==> config.mk <==
export PLATFORM = asap7
export DESIGN_NAME = spram_bus_arb
export DESIGN_NICKNAME = d
export VERILOG_FILES = /design/src/rtl/spram_bus_arb.sv
export SDC_FILE = /design/constraint.sdc
export NUM_CORES = 1
export LEC_CHECK = 0
export BUFFER_PORTS_ARGS = -buffer_cell BUFx2_ASAP7_75t_R
export CORE_ASPECT_RATIO = 0.7
export CORE_MARGIN = 2
export CORE_UTILIZATION = 35
export CORNER = BC
export CTS_CLUSTER_DIAMETER = 15
export DETAILED_ROUTE_END_ITERATION = 8
export PLACE_DENSITY = 0.62
export SYNTH_ARGS = -nofsm -noshare
export SYNTH_HDL_FRONTEND = slang
export SYNTH_SLANG_ARGS = --single-unit
==> constraint.sdc <==
# times in ps, capacitances in fF
create_clock -name clk -period 190 [get_ports clk]
set_clock_uncertainty 15 [all_clocks]
set_input_delay 0 -clock clk [delete_from_list [all_inputs] [get_ports clk]]
set_output_delay 0 -clock clk [all_outputs]
set_load 2 [all_outputs]
==> src/rtl/spram_bus_arb.sv <==
// spram_bus_arb: two-master (CPU / audio DMA) front end for the SPRAM word store.
// One access at a time through a fixed IDLE -> ISSUE -> WAIT -> RESP sequence;
// round-robin between masters when both request in the same cycle.
module spram_bus_arb #(
    parameter int ADDR_WIDTH    = 14,
    parameter int RAM_ADDR_PORT = 22
) (
    input  logic                     clk,
    input  logic                     resetn,
    input  logic                     cpu_valid,
    output logic                     cpu_ready,
    input  logic [31:0]              cpu_addr,
    input  logic [31:0]              cpu_wdata,
    input  logic [3:0]               cpu_wstrb,
    output logic [31:0]              cpu_rdata,
    input  logic                     dma_valid,
    output logic                     dma_ready,
    input  logic                     dma_we,
    input  logic [ADDR_WIDTH-1:0]    dma_addr,
    input  logic [31:0]              dma_wdata,
    output logic [31:0]              dma_rdata,
    output logic [3:0]               ram_wen,
    output logic [RAM_ADDR_PORT-1:0] ram_addr,
    output logic [31:0]              ram_wdata,
    input  logic [31:0]              ram_rdata
);

    typedef enum logic [1:0] {
        S_IDLE  = 2'd0,
        S_ISSUE = 2'd1,
        S_WAIT  = 2'd2,
        S_RESP  = 2'd3
    } state_t;

    localparam logic OWN_CPU = 1'b0;
    localparam logic OWN_DMA = 1'b1;

    state_t                  state_q, state_d;
    logic                    owner_q, owner_d;
    logic                    last_owner_q, last_owner_d;
    logic                    is_read_q, is_read_d;
    logic [3:0]              ram_wen_q, ram_wen_d;
    logic [ADDR_WIDTH-1:0]   ram_addr_q, ram_addr_d;
    logic [31:0]             ram_wdata_q, ram_wdata_d;
    logic                    cpu_ready_q, cpu_ready_d;
    logic                    dma_ready_q, dma_ready_d;
    logic [31:0]             cpu_rdata_q, cpu_rdata_d;
    logic [31:0]             dma_rdata_q, dma_rdata_d;
    logic                    grant_dma_s;

    // Byte-offset bits and bits above the SPRAM size are deliberately ignored;
    // dropping the high bits is what makes oversized CPU addresses alias.
    logic cpu_addr_unused_s;
    assign cpu_addr_unused_s = ^{cpu_addr[31:ADDR_WIDTH+2], cpu_addr[1:0]};

    // Next-state and next-output logic for the access sequencer.
    always_comb begin
        state_d      = state_q;
        owner_d      = owner_q;
        last_owner_d = last_owner_q;
        is_read_d    = is_read_q;
        ram_wen_d    = ram_wen_q;
        ram_addr_d   = ram_addr_q;
        ram_wdata_d  = ram_wdata_q;
        cpu_ready_d  = cpu_ready_q;
        dma_ready_d  = dma_ready_q;
        cpu_rdata_d  = cpu_rdata_q;
        dma_rdata_d  = dma_rdata_q;
        grant_dma_s  = 1'b0;

        case (state_q)
            S_IDLE: begin
                // DMA wins a conflict only when the CPU was served last.
                grant_dma_s = dma_valid && (!cpu_valid || (last_owner_q == OWN_CPU));
                if (cpu_valid || dma_valid) begin
                    state_d = S_ISSUE;
                    if (grant_dma_s) begin
                        owner_d     = OWN_DMA;
                        ram_addr_d  = dma_addr;
                        ram_wdata_d = dma_wdata;
                        ram_wen_d   = dma_we ? 4'b1111 : 4'b0000;
                        is_read_d   = !dma_we;
                    end else begin
                        owner_d     = OWN_CPU;
                        ram_addr_d  = cpu_addr[ADDR_WIDTH+1:2];
                        ram_wdata_d = cpu_wdata;
                        ram_wen_d   = cpu_wstrb;
                        is_read_d   = (cpu_wstrb == 4'b0000);
                    end
                end else begin
                    state_d = S_IDLE;
                end
            end
            S_ISSUE: begin
                // SPRAM samples address/data/enables at the end of this cycle.
                ram_wen_d = 4'b0000;
                state_d   = S_WAIT;
            end
            S_WAIT: begin
                // Read data is valid now; only the owner's view is updated.
                if (owner_q == OWN_DMA) begin
                    dma_ready_d = 1'b1;
                    if (is_read_q) begin
                        dma_rdata_d = ram_rdata;
                    end else begin
                        dma_rdata_d = dma_rdata_q;
                    end
                end else begin
                    cpu_ready_d = 1'b1;
                    if (is_read_q) begin
                        cpu_rdata_d = ram_rdata;
                    end else begin
                        cpu_rdata_d = cpu_rdata_q;
                    end
                end
                state_d = S_RESP;
            end
            S_RESP: begin
                cpu_ready_d  = 1'b0;
                dma_ready_d  = 1'b0;
                last_owner_d = owner_q;
                state_d      = S_IDLE;
            end
            default: begin
                ram_wen_d   = 4'b0000;
                cpu_ready_d = 1'b0;
                dma_ready_d = 1'b0;
                state_d     = S_IDLE;
            end
        endcase
    end

    // State and output registers; reset aborts any access in flight.
    always_ff @(posedge clk or negedge resetn) begin
        if (!resetn) begin
            state_q      <= S_IDLE;
            owner_q      <= OWN_CPU;
            last_owner_q <= OWN_CPU;
            is_read_q    <= 1'b0;
            ram_wen_q    <= 4'b0000;
            ram_addr_q   <= {ADDR_WIDTH{1'b0}};
            ram_wdata_q  <= 32'h0000_0000;
            cpu_ready_q  <= 1'b0;
            dma_ready_q  <= 1'b0;
            cpu_rdata_q  <= 32'h0000_0000;
            dma_rdata_q  <= 32'h0000_0000;
        end else begin
            state_q      <= state_d;
            owner_q      <= owner_d;
            last_owner_q <= last_owner_d;
            is_read_q    <= is_read_d;
            ram_wen_q    <= ram_wen_d;
            ram_addr_q   <= ram_addr_d;
            ram_wdata_q  <= ram_wdata_d;
            cpu_ready_q  <= cpu_ready_d;
            dma_ready_q  <= dma_ready_d;
            cpu_rdata_q  <= cpu_rdata_d;
            dma_rdata_q  <= dma_rdata_d;
        end
    end

    assign cpu_ready = cpu_ready_q;
    assign dma_ready = dma_ready_q;
    assign cpu_rdata = cpu_rdata_q;
    assign dma_rdata = dma_rdata_q;
    assign ram_wen   = ram_wen_q;
    assign ram_addr  = {{(RAM_ADDR_PORT-ADDR_WIDTH){1'b0}}, ram_addr_q};
    assign ram_wdata = ram_wdata_q;

endmodule

# After elaboration in Yosys (flattened, before gate mapping)
# Index checks and enable logic that the tools add are counted.
# Widths: inputs -> output; s select.
totals:
  latchBits: 0
  elab_cells: 48
  romBits: 0
  mem_count: 0
  out_inout_bits: 124
  regBits: 121
  mem_bits_rw: 0
classes:
  multipliers: 0
  addsub: 0
  n_shift: 0
  n_eq_ne: 6
  reduce_logical: 15
  n_mux: 14
  bitwise: 2
  n_lt_le_gt_ge: 0
  div_mod_pow: 0
ops:
  columns: ["operator", "n"]
  rows:
  - ["$mux 32", 1]
  - ["$mux 14", 1]
  - ["$mux 4", 3]
  - ["$pmux 2 s4", 1]
  - ["$pmux 4 s2", 1]
  - ["$reduce_and 2->1", 4]
  - ["$ne 2x2->1 const B", 3]
  - ["$reduce_and 3->1", 2]
  - ["$mux 1", 5]
  - ["$eq 2x2->1 const B", 2]
  - ["$logic_not 4->1", 1]
  - ["$pmux 1 s2", 2]
  - ["$reduce_bool 2->1", 2]
  - ["$eq 2x1->1 const B", 1]
  - ["$logic_not 1->1", 2]
  - ["$logic_not 2->1", 1]
  - ["$logic_or 1x1->1", 2]
  - ["$not 1->1", 2]
  - ["$logic_and 1x1->1", 1]

# Depth between registers and ports, before layout
# Gate-level depths: netlist (run 1).
logic_depth:
  word_depth: 6
  ltp_mapped: 7
  mapped_depth_nobuf: 4

# Least setup slack after synthesis (run 1)
# No wires, ideal clock.
synth_timing:
  path_type: "flip-flop to flip-flop"
  start: "register state_q[0]"
  end: "register dma_rdata_q[10] (netlist: dma_rdata[10])"
  path_stages_with_launch: 8
  setup_ps: 14.6
  period_less_slack_ps: 184.9
  n_path_buf: 3
  slack_ps: 5.1
  arrival_time_ps: 155.3
  cell_sequence: "DFFASRHQNx1 > BUFx6f > INVx2 > OR4x1 > BUFx3 > BUFx6f > NAND2x1 > OA21x2"
synth_via:
  elab_chain_cells: 2
synth_rtl:
  columns: ["item", "line", "rtl"]
  rows:
  - ["start: declaration", "38", "state_t state_q, state_d;"]
  - ["start signal: assignment", "148", "state_q <= state_d;"]
  - ["$eq 2x2->1", "71", "case (state_q)"]
  - ["$reduce_and 3->1 (no line)", null, null]
  - ["end signal: assignment", "158", "dma_rdata_q <= dma_rdata_d;"]
  - ["end: declaration", "48", "logic [31:0] dma_rdata_q, dma_rdata_d;"]
# Every way passes these cells.
# A chain may end at the register's enable or synchronous reset.

# Final worst setup path (run 1)
layout_timing:
  start: "register state_q[1]"
  end: "register ram_wdata_q[3] (netlist: ram_wdata[3])"
layout_via:
  elab_chain_cells: 2
layout_rtl:
  columns: ["item", "line", "rtl"]
  rows:
  - ["$logic_not 2->1", "71", null]
  - ["$reduce_and 2->1 (no line)", null, null]
  - ["end signal: assignment", "154", "ram_wdata_q <= ram_wdata_d;"]
  - ["end: declaration", "44", "logic [31:0] ram_wdata_q, ram_wdata_d;"]
# Every way passes these cells.

==> results of run 1 <==
## worst min-delay path, delay by kind of cell
| kind | cells | cell delay, ps |
|---|---|---|
| simple gates | 1 | 9 |
| compound gates | 1 | 8 |
| buf+inv | 3 | 35 |
## power by group
| part | leakage [uW] | internal (uW) | switching, uW |
|---|---|---|---|
| Sequential | 0.0144 | 1680 | 364 |
| Clock | 0.00485 | 697 | 426 |
| Combinational | 0.0569 | 1420 | 1450 |
## cell families (layout without fill, tap and decap cells)
family,Yosys count,after routing,share of synthesized area
AND/OR/NAND/NOR,119,119,0.1217
XOR/XNOR,1,1,0.001852
AO/OA/AOI/OAI,172,172,0.2314
flip-flops,121,121,0.5297
buffers and inverters,167,907,0.1143
other,2,129,0.001010
## placed cells by master, fill, tap and decap left out, drive strengths merged
master	n
AND4	2
AO21	34
AO221	4
AOI21	50
AOI22	47
BUF	777
DFFASRHQN	121
INV	130
NAND2	78
NOR2	36
OA21	36
OAI21	1
OR3	1
OR4	1
OR5	1
TIEHI	121
TIELO	8
XOR2	1
## repair_timing
item                                    4_1_cts  5_1_grt
resized for setup                             0        6
setup buffers                                 0        1
hold endpoints to repair                    238       65
endpoints found under the setup margin        0       25
hold buffers                                216      260
## registers in the layout, indices dropped and copies added, names as in the netlist
register      cells
ram_wen           4
cpu_rdata        32
is_read_q         1
dma_rdata        32
last_owner_q      1
owner_q           1
ram_addr_q       14
cpu_ready         1
dma_ready         1
ram_wdata        32
state_q           2
## how the worst max path moves through the flow
stage                                to  slack [ps]  cells after the start
final                      ram_wdata[3]          -1                      5
after global routing       ram_wdata[3]          -4                      5
after floorplan           dma_rdata[10]           5                      7
after global placement    ram_addr_q[6]           9                      5
after CTS                  ram_wdata[1]           2                      5
after detailed placement  ram_addr_q[6]           6                      5
## layout make-up
cell class,instances,area [sq um],area share
inverters,121,5.322,0.03490
clock buffers,23,4.593,0.03012
well taps,96,2.799,0.01836
multi-input cells,292,30.81,0.2020
flip-flops and latches,121,45.87,0.3008
tie cells,129,5.642,0.03701
clock inverters,9,0.7144,0.004685
repair buffers,754,56.73,0.3721
## through the flow
step	hold slack (ps)	area (sq um)
finish	-37.00	152.5
global route	-40.59	152.5
CTS	-64.32	133.2
detailed placement	-3.841	112.1
global placement	-1.278	112.1
floorplan	-31.90	92.15
## layer usage
metal | wire length [um] | track usage | vias to the layer above
M1 | - | - | 3404
M7 | 0 | 0 | -
M3 | 1406 | 0.1473 | 552
M4 | 302 | 0.04373 | 208
M2 | 913 | 0.1492 | 4531
M5 | 217 | 0.04458 | 4
M6 | 0 | 0 | 0
==> results.json, run 1 <==
{
  "rows": 48,
  "hpwl_um": 1843,
  "initial_utilization": 0.3566,
  "crit_fanout": 16,
  "pwr_density_cell_nw_per_um2": 39600,
  "num_antenna_cells": 0,
  "cts_sinks": 121,
  "wl_per_cell_um": 1.839,
  "netlist_area_sq_um": 86.59,
  "grt_max_degree": 36,
  "fin_nets": 1587,
  "syn_avg_cell_area_sq_um": 0.1488,
  "crit_arrival_ps": 231,
  "fp.coreArea_sq_um": 242.8,
  "final_util": 0.6279,
  "reg2reg_from": "state_q[1]",
  "cts_tree": "built",
  "vias_per_cell": 5.630,
  "required_ps": 230,
  "clock_path_buffers": 2,
  "dr.first_iter.drc_count": 150,
  "synth.most_common_cell": "DFFASRHQNx1",
  "placedCellCount": 1036,
  "fillerInstances": 1181,
  "max_stage_delay_ps": 49,
  "port_buffers": 248,
  "finalPower_uw": 6039,
  "layout-drive-gt1-share": 0.5721,
  "synth_ff_type": "DFFASRHQNx1",
  "post-route-period-util": 1.006,
  "slew-limit-headroom": 0.5561,
  "insertion_delay_ps": 61,
  "violations": "negative hold slack, negative setup slack",
  "worstHoldEndpoint": "ram_wdata[12]",
  "gr-total-overflow": 0,
  "ff2ff_path_depth": 5,
  "fmaxAchievable_mhz": 5233,
  "grt_setup_unrepaired": "yes",
  "yosysTopAreaCellShare": 0.5297,
  "hold_depth": 5,
  "hold_viol_final": 52,
  "path_class": "flip-flop to flip-flop",
  "ant_nets": 0,
  "ys_seq_area_frac": 0.5297,
  "ir_drop_uv": 12440,
  "cts_htree_levels": 4,
  "drt-total-wl_um": 2841,
  "grt_use_total": 0.07787,
  "root_buffer": "BUFx4",
  "min_path_type": "primary input to flip-flop",
  "setup_viol": 1,
  "synthArstFlopShare": 1.000,
  "die_w_um": 22.80,
  "synth_top_cell_by_area": "DFFASRHQNx1",
  "synth_cell_type_count": 24,
  "critPathTopFamily": "flip-flops",
  "grt_pass1_vias": 7242,
  "cts_made_buffers": 17,
  "hp-start": "cpu_wdata[12]",
  "die_h_um": 17.16,
  "setup_tns_ps": -1.077,
  "worst-path-buf-inv": 2,
  "yosys-top-cells-area": "DFFASRHQNx1 (53%), AOI22x1 (7.9%), NAND2x1 (7.9%), AOI21x1 (6.7%), INVx1 (6.0%)",
  "grt_first_pass_wirelength_um": 3852,
  "postSynthCellCount": 582,
  "clk_pin_slew_ps": 12,
  "startpoint": "state_q[1]",
  "startpoint_type": "flip-flop",
  "synthTopCellsByCount": "DFFASRHQNx1 (121), INVx1 (119), NAND2x1 (78)",
  "synth-seq-cells": 121,
  "yosysWarningCount": 1,
  "place_ws_ps": 5.706,
  "worst_slack_ps": -1.077,
  "timing.hold.ws_ps": -37.00,
  "drt_drc_violations_left": 0,
  "maxCapViolations": 0,
  "leakage_uw": 0.07617,
  "globalplace.congestion": 0.5557,
  "r2r_end": "ram_wdata[3]",
  "pin_count": 275,
  "fin_cells": 1545,
  "dr.pass1.iters": 4,
  "status": "finished with violations",
  "end_kind": "flip-flop",
  "worst_slew_pin_slew_ps": 142.1,
  "slowest_stage": "DFFASRHQNx1",
  "r2r_slack_ps": -1,
  "vias": 8699,
  "area_delta_synth_final_pct": 76.09,
  "period_needed_ps": 191.1,
  "dieArea_sq_um": 391.2,
  "cp_cell_sequence": "INVx2, OR3x4, BUFx6f, AOI21x1, AOI22x1",
  "drv_slew": 0
}
(Power assumes the default switching activity.)
==> run 2: changes to the inputs <==
==> constraint.sdc (replaced) <==
# times in ps, capacitances in fF
create_clock -name clk -period 190 [get_ports clk]
set_clock_uncertainty 15 [all_clocks]
set_input_delay 38 -clock clk [delete_from_list [all_inputs] [get_ports clk]]
set_output_delay 38 -clock clk [all_outputs]
set_load 2 [all_outputs]
==> results.json, run 2 (synthesis gave the netlist of run 1 again) <==
{
  "status": "completed",
  "r2r_slack_ps": 1,
  "grt_use_total": 0.07517,
  "path_class": "flip-flop to primary output",
  "drt-total-wl_um": 2917,
  "comb_power_share": 0.536,
  "ir_drop_uv": 12990,
  "end_kind": "primary output",
  "root_buffer": "BUFx4",
  "grt_first_pass_wirelength_um": 3731,
  "required_ps": 137,
  "fillerInstances": 1201,
  "fmaxAchievable_mhz": 5302,
  "rows": 48,
  "wl_per_cell_um": 1.884,
  "slew-limit-headroom": 0.4777,
  "hold_viol_final": 0,
  "p_sw_uw": 2405,
  "layout_common_cells": "BUFx2 (592), BUFx3 (145), DFFASRHQNx1 (121), TIEHIx1 (121), INVx1 (119)",
  "r2r_end": "ram_wdata[18]",
  "vias_per_cell": 5.671,
  "min_path_type": "primary input to flip-flop",
  "die_w_um": 22.80,
  "place_ws_ps": 0.5721,
  "grt_pass1_vias": 7133,
  "ff2ff_path_depth": 5,
  "power_frac_clock": 0.161,
  "gr-total-overflow": 0,
  "crit_arrival_ps": 136,
  "grt_setup_unrepaired": "yes",
  "fp.coreArea_sq_um": 242.8,
  "port_buffers": 248,
  "dieArea_sq_um": 391.2,
  "hpwl_um": 1812,
  "dr.first_iter.drc_count": 139,
  "vias": 8779,
  "final_util": 0.6369,
  "timing.hold.ws_ps": 3.101,
  "drv_slew": 0,
  "insertion_delay_ps": 61,
  "worstHoldEndpoint": "ram_addr_q[12]",
  "reg2reg_from": "state_q[1]",
  "pwr_density_cell_nw_per_um2": 42310,
  "layout-drive-gt1-share": 0.5730,
  "setup_tns_ps": 0,
  "clock_path_buffers": 2,
  "cts_sinks": 121,
  "leakage_uw": 0.08031,
  "crit_fanout": 2,
  "pin_count": 275,
  "initial_utilization": 0.3566,
  "switching_share": 0.3674,
  "num_antenna_cells": 0,
  "hp-start": "cpu_addr[14]",
  "clk_pin_slew_ps": 13,
  "ant_nets": 0,
  "final_common_cell": "BUFx2",
  "area_delta_synth_final_pct": 78.63,
  "p_seq_frac": 0.303,
  "die_h_um": 17.16,
  "startpoint_type": "flip-flop",
  "setup_viol": 0,
  "worst_slack_ps": 1.398,
  "cts_made_buffers": 17,
  "worst_slew_pin_slew_ps": 167.1,
  "cts_tree": "built",
  "globalplace.congestion": 0.5524,
  "dr.pass1.iters": 4,
  "drt_drc_violations_left": 0,
  "period_needed_ps": 188.6,
  "post-route-period-util": 0.9926,
  "internal_power_uw": 4140,
  "finalPower_uw": 6545,
  "grt_max_degree": 62,
  "maxCapViolations": 0,
  "cts_htree_levels": 4,
  "fin_nets": 1590,
  "hold_depth": 5
}
run 2: metal layers:
layer	vias to the layer above	track usage	routed length, um
M1	3412	-	-
M2	4577	0.1480	907
M3	591	0.1435	1469
M4	195	0.04154	341
M5	4	0.03749	198
M6	0	0	0
M7	-	0	0
run 2: how the worst max path moves through the flow:
stage,startpoint,end,cells past startpoint
finish,ram_wdata[11],ram_wdata[11],2
global route,last_owner_q,ram_wdata[4],5
CTS,ram_wdata[3],ram_wdata[3],2
detailed placement,cpu_valid,ram_wdata[11],6
global placement,cpu_valid,ram_wdata[11],6
floorplan,state_q[0],dma_rdata[10],7
run 2: critical path: stages (launching register included):
cell and delay, ps:
DFFASRHQNx1 45, INVx1 10, BUFx2 17
run 2: per-stage QoR:
step,cell area [sq um],instances
after floorplan,92.15,709
after global placement,112.5,1039
after detailed placement,112.5,1039
after CTS,133.9,1293
after global routing,154.7,1548
final,154.7,1548
run 2: cell type report:
| cell class | count | area (sq um) | area share |
|---|---|---|---|
| Clock inverter | 14 | 1.545 | 0.009992 |
| Sequential cell | 121 | 45.87 | 0.2965 |
| Tap cell | 96 | 2.799 | 0.01810 |
| Timing Repair Buffer | 756 | 58.99 | 0.3814 |
| Inverter | 121 | 5.322 | 0.03440 |
| Multi-Input combinational cell | 293 | 30.91 | 0.1998 |
| Tie cell | 129 | 5.642 | 0.03648 |
| Clock buffer | 18 | 3.601 | 0.02328 |
run 2: repair_timing:
action	4_1_cts	5_1_grt
pin swaps	0	7
hold endpoints to repair	237	54
setup endpoints to repair	6	158
setup buffers	6	79
gates cloned	0	2
gates resized for setup	0	52
hold buffers	216	174
run 2: power groups by stage:
| stage | Combinational, uW | Clock, uW | Sequential (uW) |
|---|---|---|---|
| after floorplan | 1870 | 0 | 2010 |
| after global placement | 2630 | 0 | 2050 |
| after detailed placement | 2640 | 0 | 2050 |
| after CTS | 2800 | 1070 | 2030 |
| after global routing | 3670 | 1110 | 2010 |
| final | 3510 | 1050 | 1980 |
==> run 3: changes to the inputs <==
--- a/config.mk
+++ b/config.mk
@@ -12,7 +12,7 @@
 export CORNER = BC
 export CTS_CLUSTER_DIAMETER = 15
 export DETAILED_ROUTE_END_ITERATION = 8
-export PLACE_DENSITY = 0.62
+export PLACE_DENSITY = 0.6
 export SYNTH_ARGS = -nofsm -noshare
 export SYNTH_HDL_FRONTEND = slang
 export SYNTH_SLANG_ARGS = --single-unit
==> constraint.sdc (replaced) <==
# times in ps, capacitances in fF
create_clock -name clk -period 234 [get_ports clk]
set_clock_uncertainty 15 [all_clocks]
set_input_delay 46.8 -clock clk [delete_from_list [all_inputs] [get_ports clk]]
set_output_delay 46.8 -clock clk [all_outputs]
set_load 2 [all_outputs]
==> results.json, run 3 (synthesis gave the netlist of run 1 again) <==
{
  "final_common_cell": "BUFx2",
  "grtUsagem3": 0.1448,
  "cts_setup_buffers": 0,
  "post-route-period-util": 0.8880,
  "m4_usage": 0.04294,
  "required_ps": 276,
  "ir_drop_uv": 9061,
  "wl_m2_um": 917,
  "dieArea_sq_um": 391.2,
  "cts_sinks": 121,
  "drt-total-wl_um": 2542,
  "grt_max_degree": 31,
  "layout-drive-gt1-share": 0.4968,
  "use_m2": 0.1586,
  "cts_made_buffers": 17,
  "port_buffers": 248,
  "grt_use_total": 0.07665,
  "r2r_slack_ps": 26,
  "hold_viol_final": 0,
  "status": "completed",
  "grt_first_pass_wirelength_um": 3816,
  "globalplace.congestion": 0.5623,
  "path_class": "flip-flop to flip-flop",
  "crit_arrival_ps": 249,
  "min_path_type": "primary input to flip-flop",
  "wl_per_cell_um": 1.914,
  "fin_cells": 1328,
  "maxCapViolations": 0,
  "period_needed_ps": 207.8,
  "die_h_um": 17.16,
  "dr_wl_m4_um": 279,
  "finalPower_uw": 4943,
  "initial_utilization": 0.3566,
  "cts_htree_levels": 4,
  "grt_pass1_vias": 7068,
  "gr-total-overflow": 0,
  "pwr_density_cell_nw_per_um2": 36370,
  "ant_nets": 0,
  "clock_path_buffers": 2,
  "setup_tns_ps": 0,
  "dr.pass1.iters": 5,
  "timing.hold.ws_ps": 3.856,
  "insertion_delay_ps": 61,
  "num_antenna_cells": 0,
  "root_buffer": "BUFx4",
  "fillerInstances": 1309,
  "worst_slew_pin_slew_ps": 95.00,
  "startpoint_type": "flip-flop",
  "die_w_um": 22.80,
  "vias": 7703,
  "dr_wl_m3_um": 1174,
  "drt_drc_violations_left": 0,
  "cts_tree": "built",
  "area_delta_synth_final_pct": 56.98,
  "fp.coreArea_sq_um": 242.8,
  "placedCellCount": 1034,
  "crit_fanout": 13,
  "grt.busiest_layer": "M2",
  "slew-limit-headroom": 0.7031,
  "layout_common_cells": "BUFx2 (509), DFFASRHQNx1 (121), TIEHIx1 (121), INVx1 (119), NAND2x1 (78)",
  "hpwl_um": 1861,
  "setup_viol": 0,
  "leakage_uw": 0.06559,
  "end_kind": "flip-flop",
  "vias_per_cell": 5.800,
  "fmaxAchievable_mhz": 4813,
  "grt_setup_unrepaired": "no",
  "fin_nets": 1370,
  "drv_slew": 0,
  "rows": 48,
  "dr.first_iter.drc_count": 167,
  "clk_pin_slew_ps": 11,
  "pin_count": 275
}
run 3: cell types whose count changed in the layout (fill, tap and decap cells not counted), sizes merged:
cell / delta
BUF: -216
CKINVDC: -1
OR3: -1
INV: -2
run 3: worst max-delay path: stages, from the launching register on:
cell and delay (ps):
DFFASRHQNx1 50, INVx2 12, OR3x4 45, BUFx3 32
AOI21x1 17, AOI22x1 11, BUFx2 16
run 3: cell type report:
type                       instances  area [sq um]  share of cell area
clock buffer                      21         4.243             0.03121
clock inverter                    11        0.9914            0.007294
inverter                         121         5.322             0.03915
multi-input combinational        292         30.81              0.2266
sequential                       121         45.87              0.3374
tap                               96         2.799             0.02059
tie                              129         5.642             0.04151
timing repair buffer             537         40.26              0.2962
run 3: metrics by stage:
stage | util | cell area (sq um) | setup WS, ps
after detailed placement | 0.4595 | 111.6 | 23.12
after CTS | 0.5456 | 132.5 | 27.38
final | 0.5597 | 135.9 | 26.21
after floorplan | - | 92.15 | 49.10
after global placement | 0.4595 | 111.6 | 24.92
after global routing | 0.5597 | 135.9 | 20.07
run 3: timing repair:
item	4_1_cts	5_1_grt
hold buffers	215	47
hold endpoints to repair	147	47
resized for setup	0	0
run 3: power by group:
part	internal (uW)	leakage [uW]	total (uW)	switching [uW]
clock	537	0.00479	904	368
combinational	1210	0.0464	2390	1180
sequential	1360	0.0144	1650	288
run 3: layer usage:
metal,up-vias,share of wire
M7,-,0
M6,0,0
M5,2,0.067
M4,185,0.11
M3,500,0.46
M2,4046,0.36
M1,2970,-
run 3: path summary, 6_finish.rpt:
kind,startpoint,to,depth (start not counted)
max,state_q[1],ram_wdata[5],6
min,dma_valid,state_q[0],4
max reg2reg,state_q[1],ram_wdata[5],6
min reg2reg,is_read_q,is_read_q,1
max in group asynchronous,resetn,cpu_rdata[8],4
min in group asynchronous,resetn,cpu_ready,3
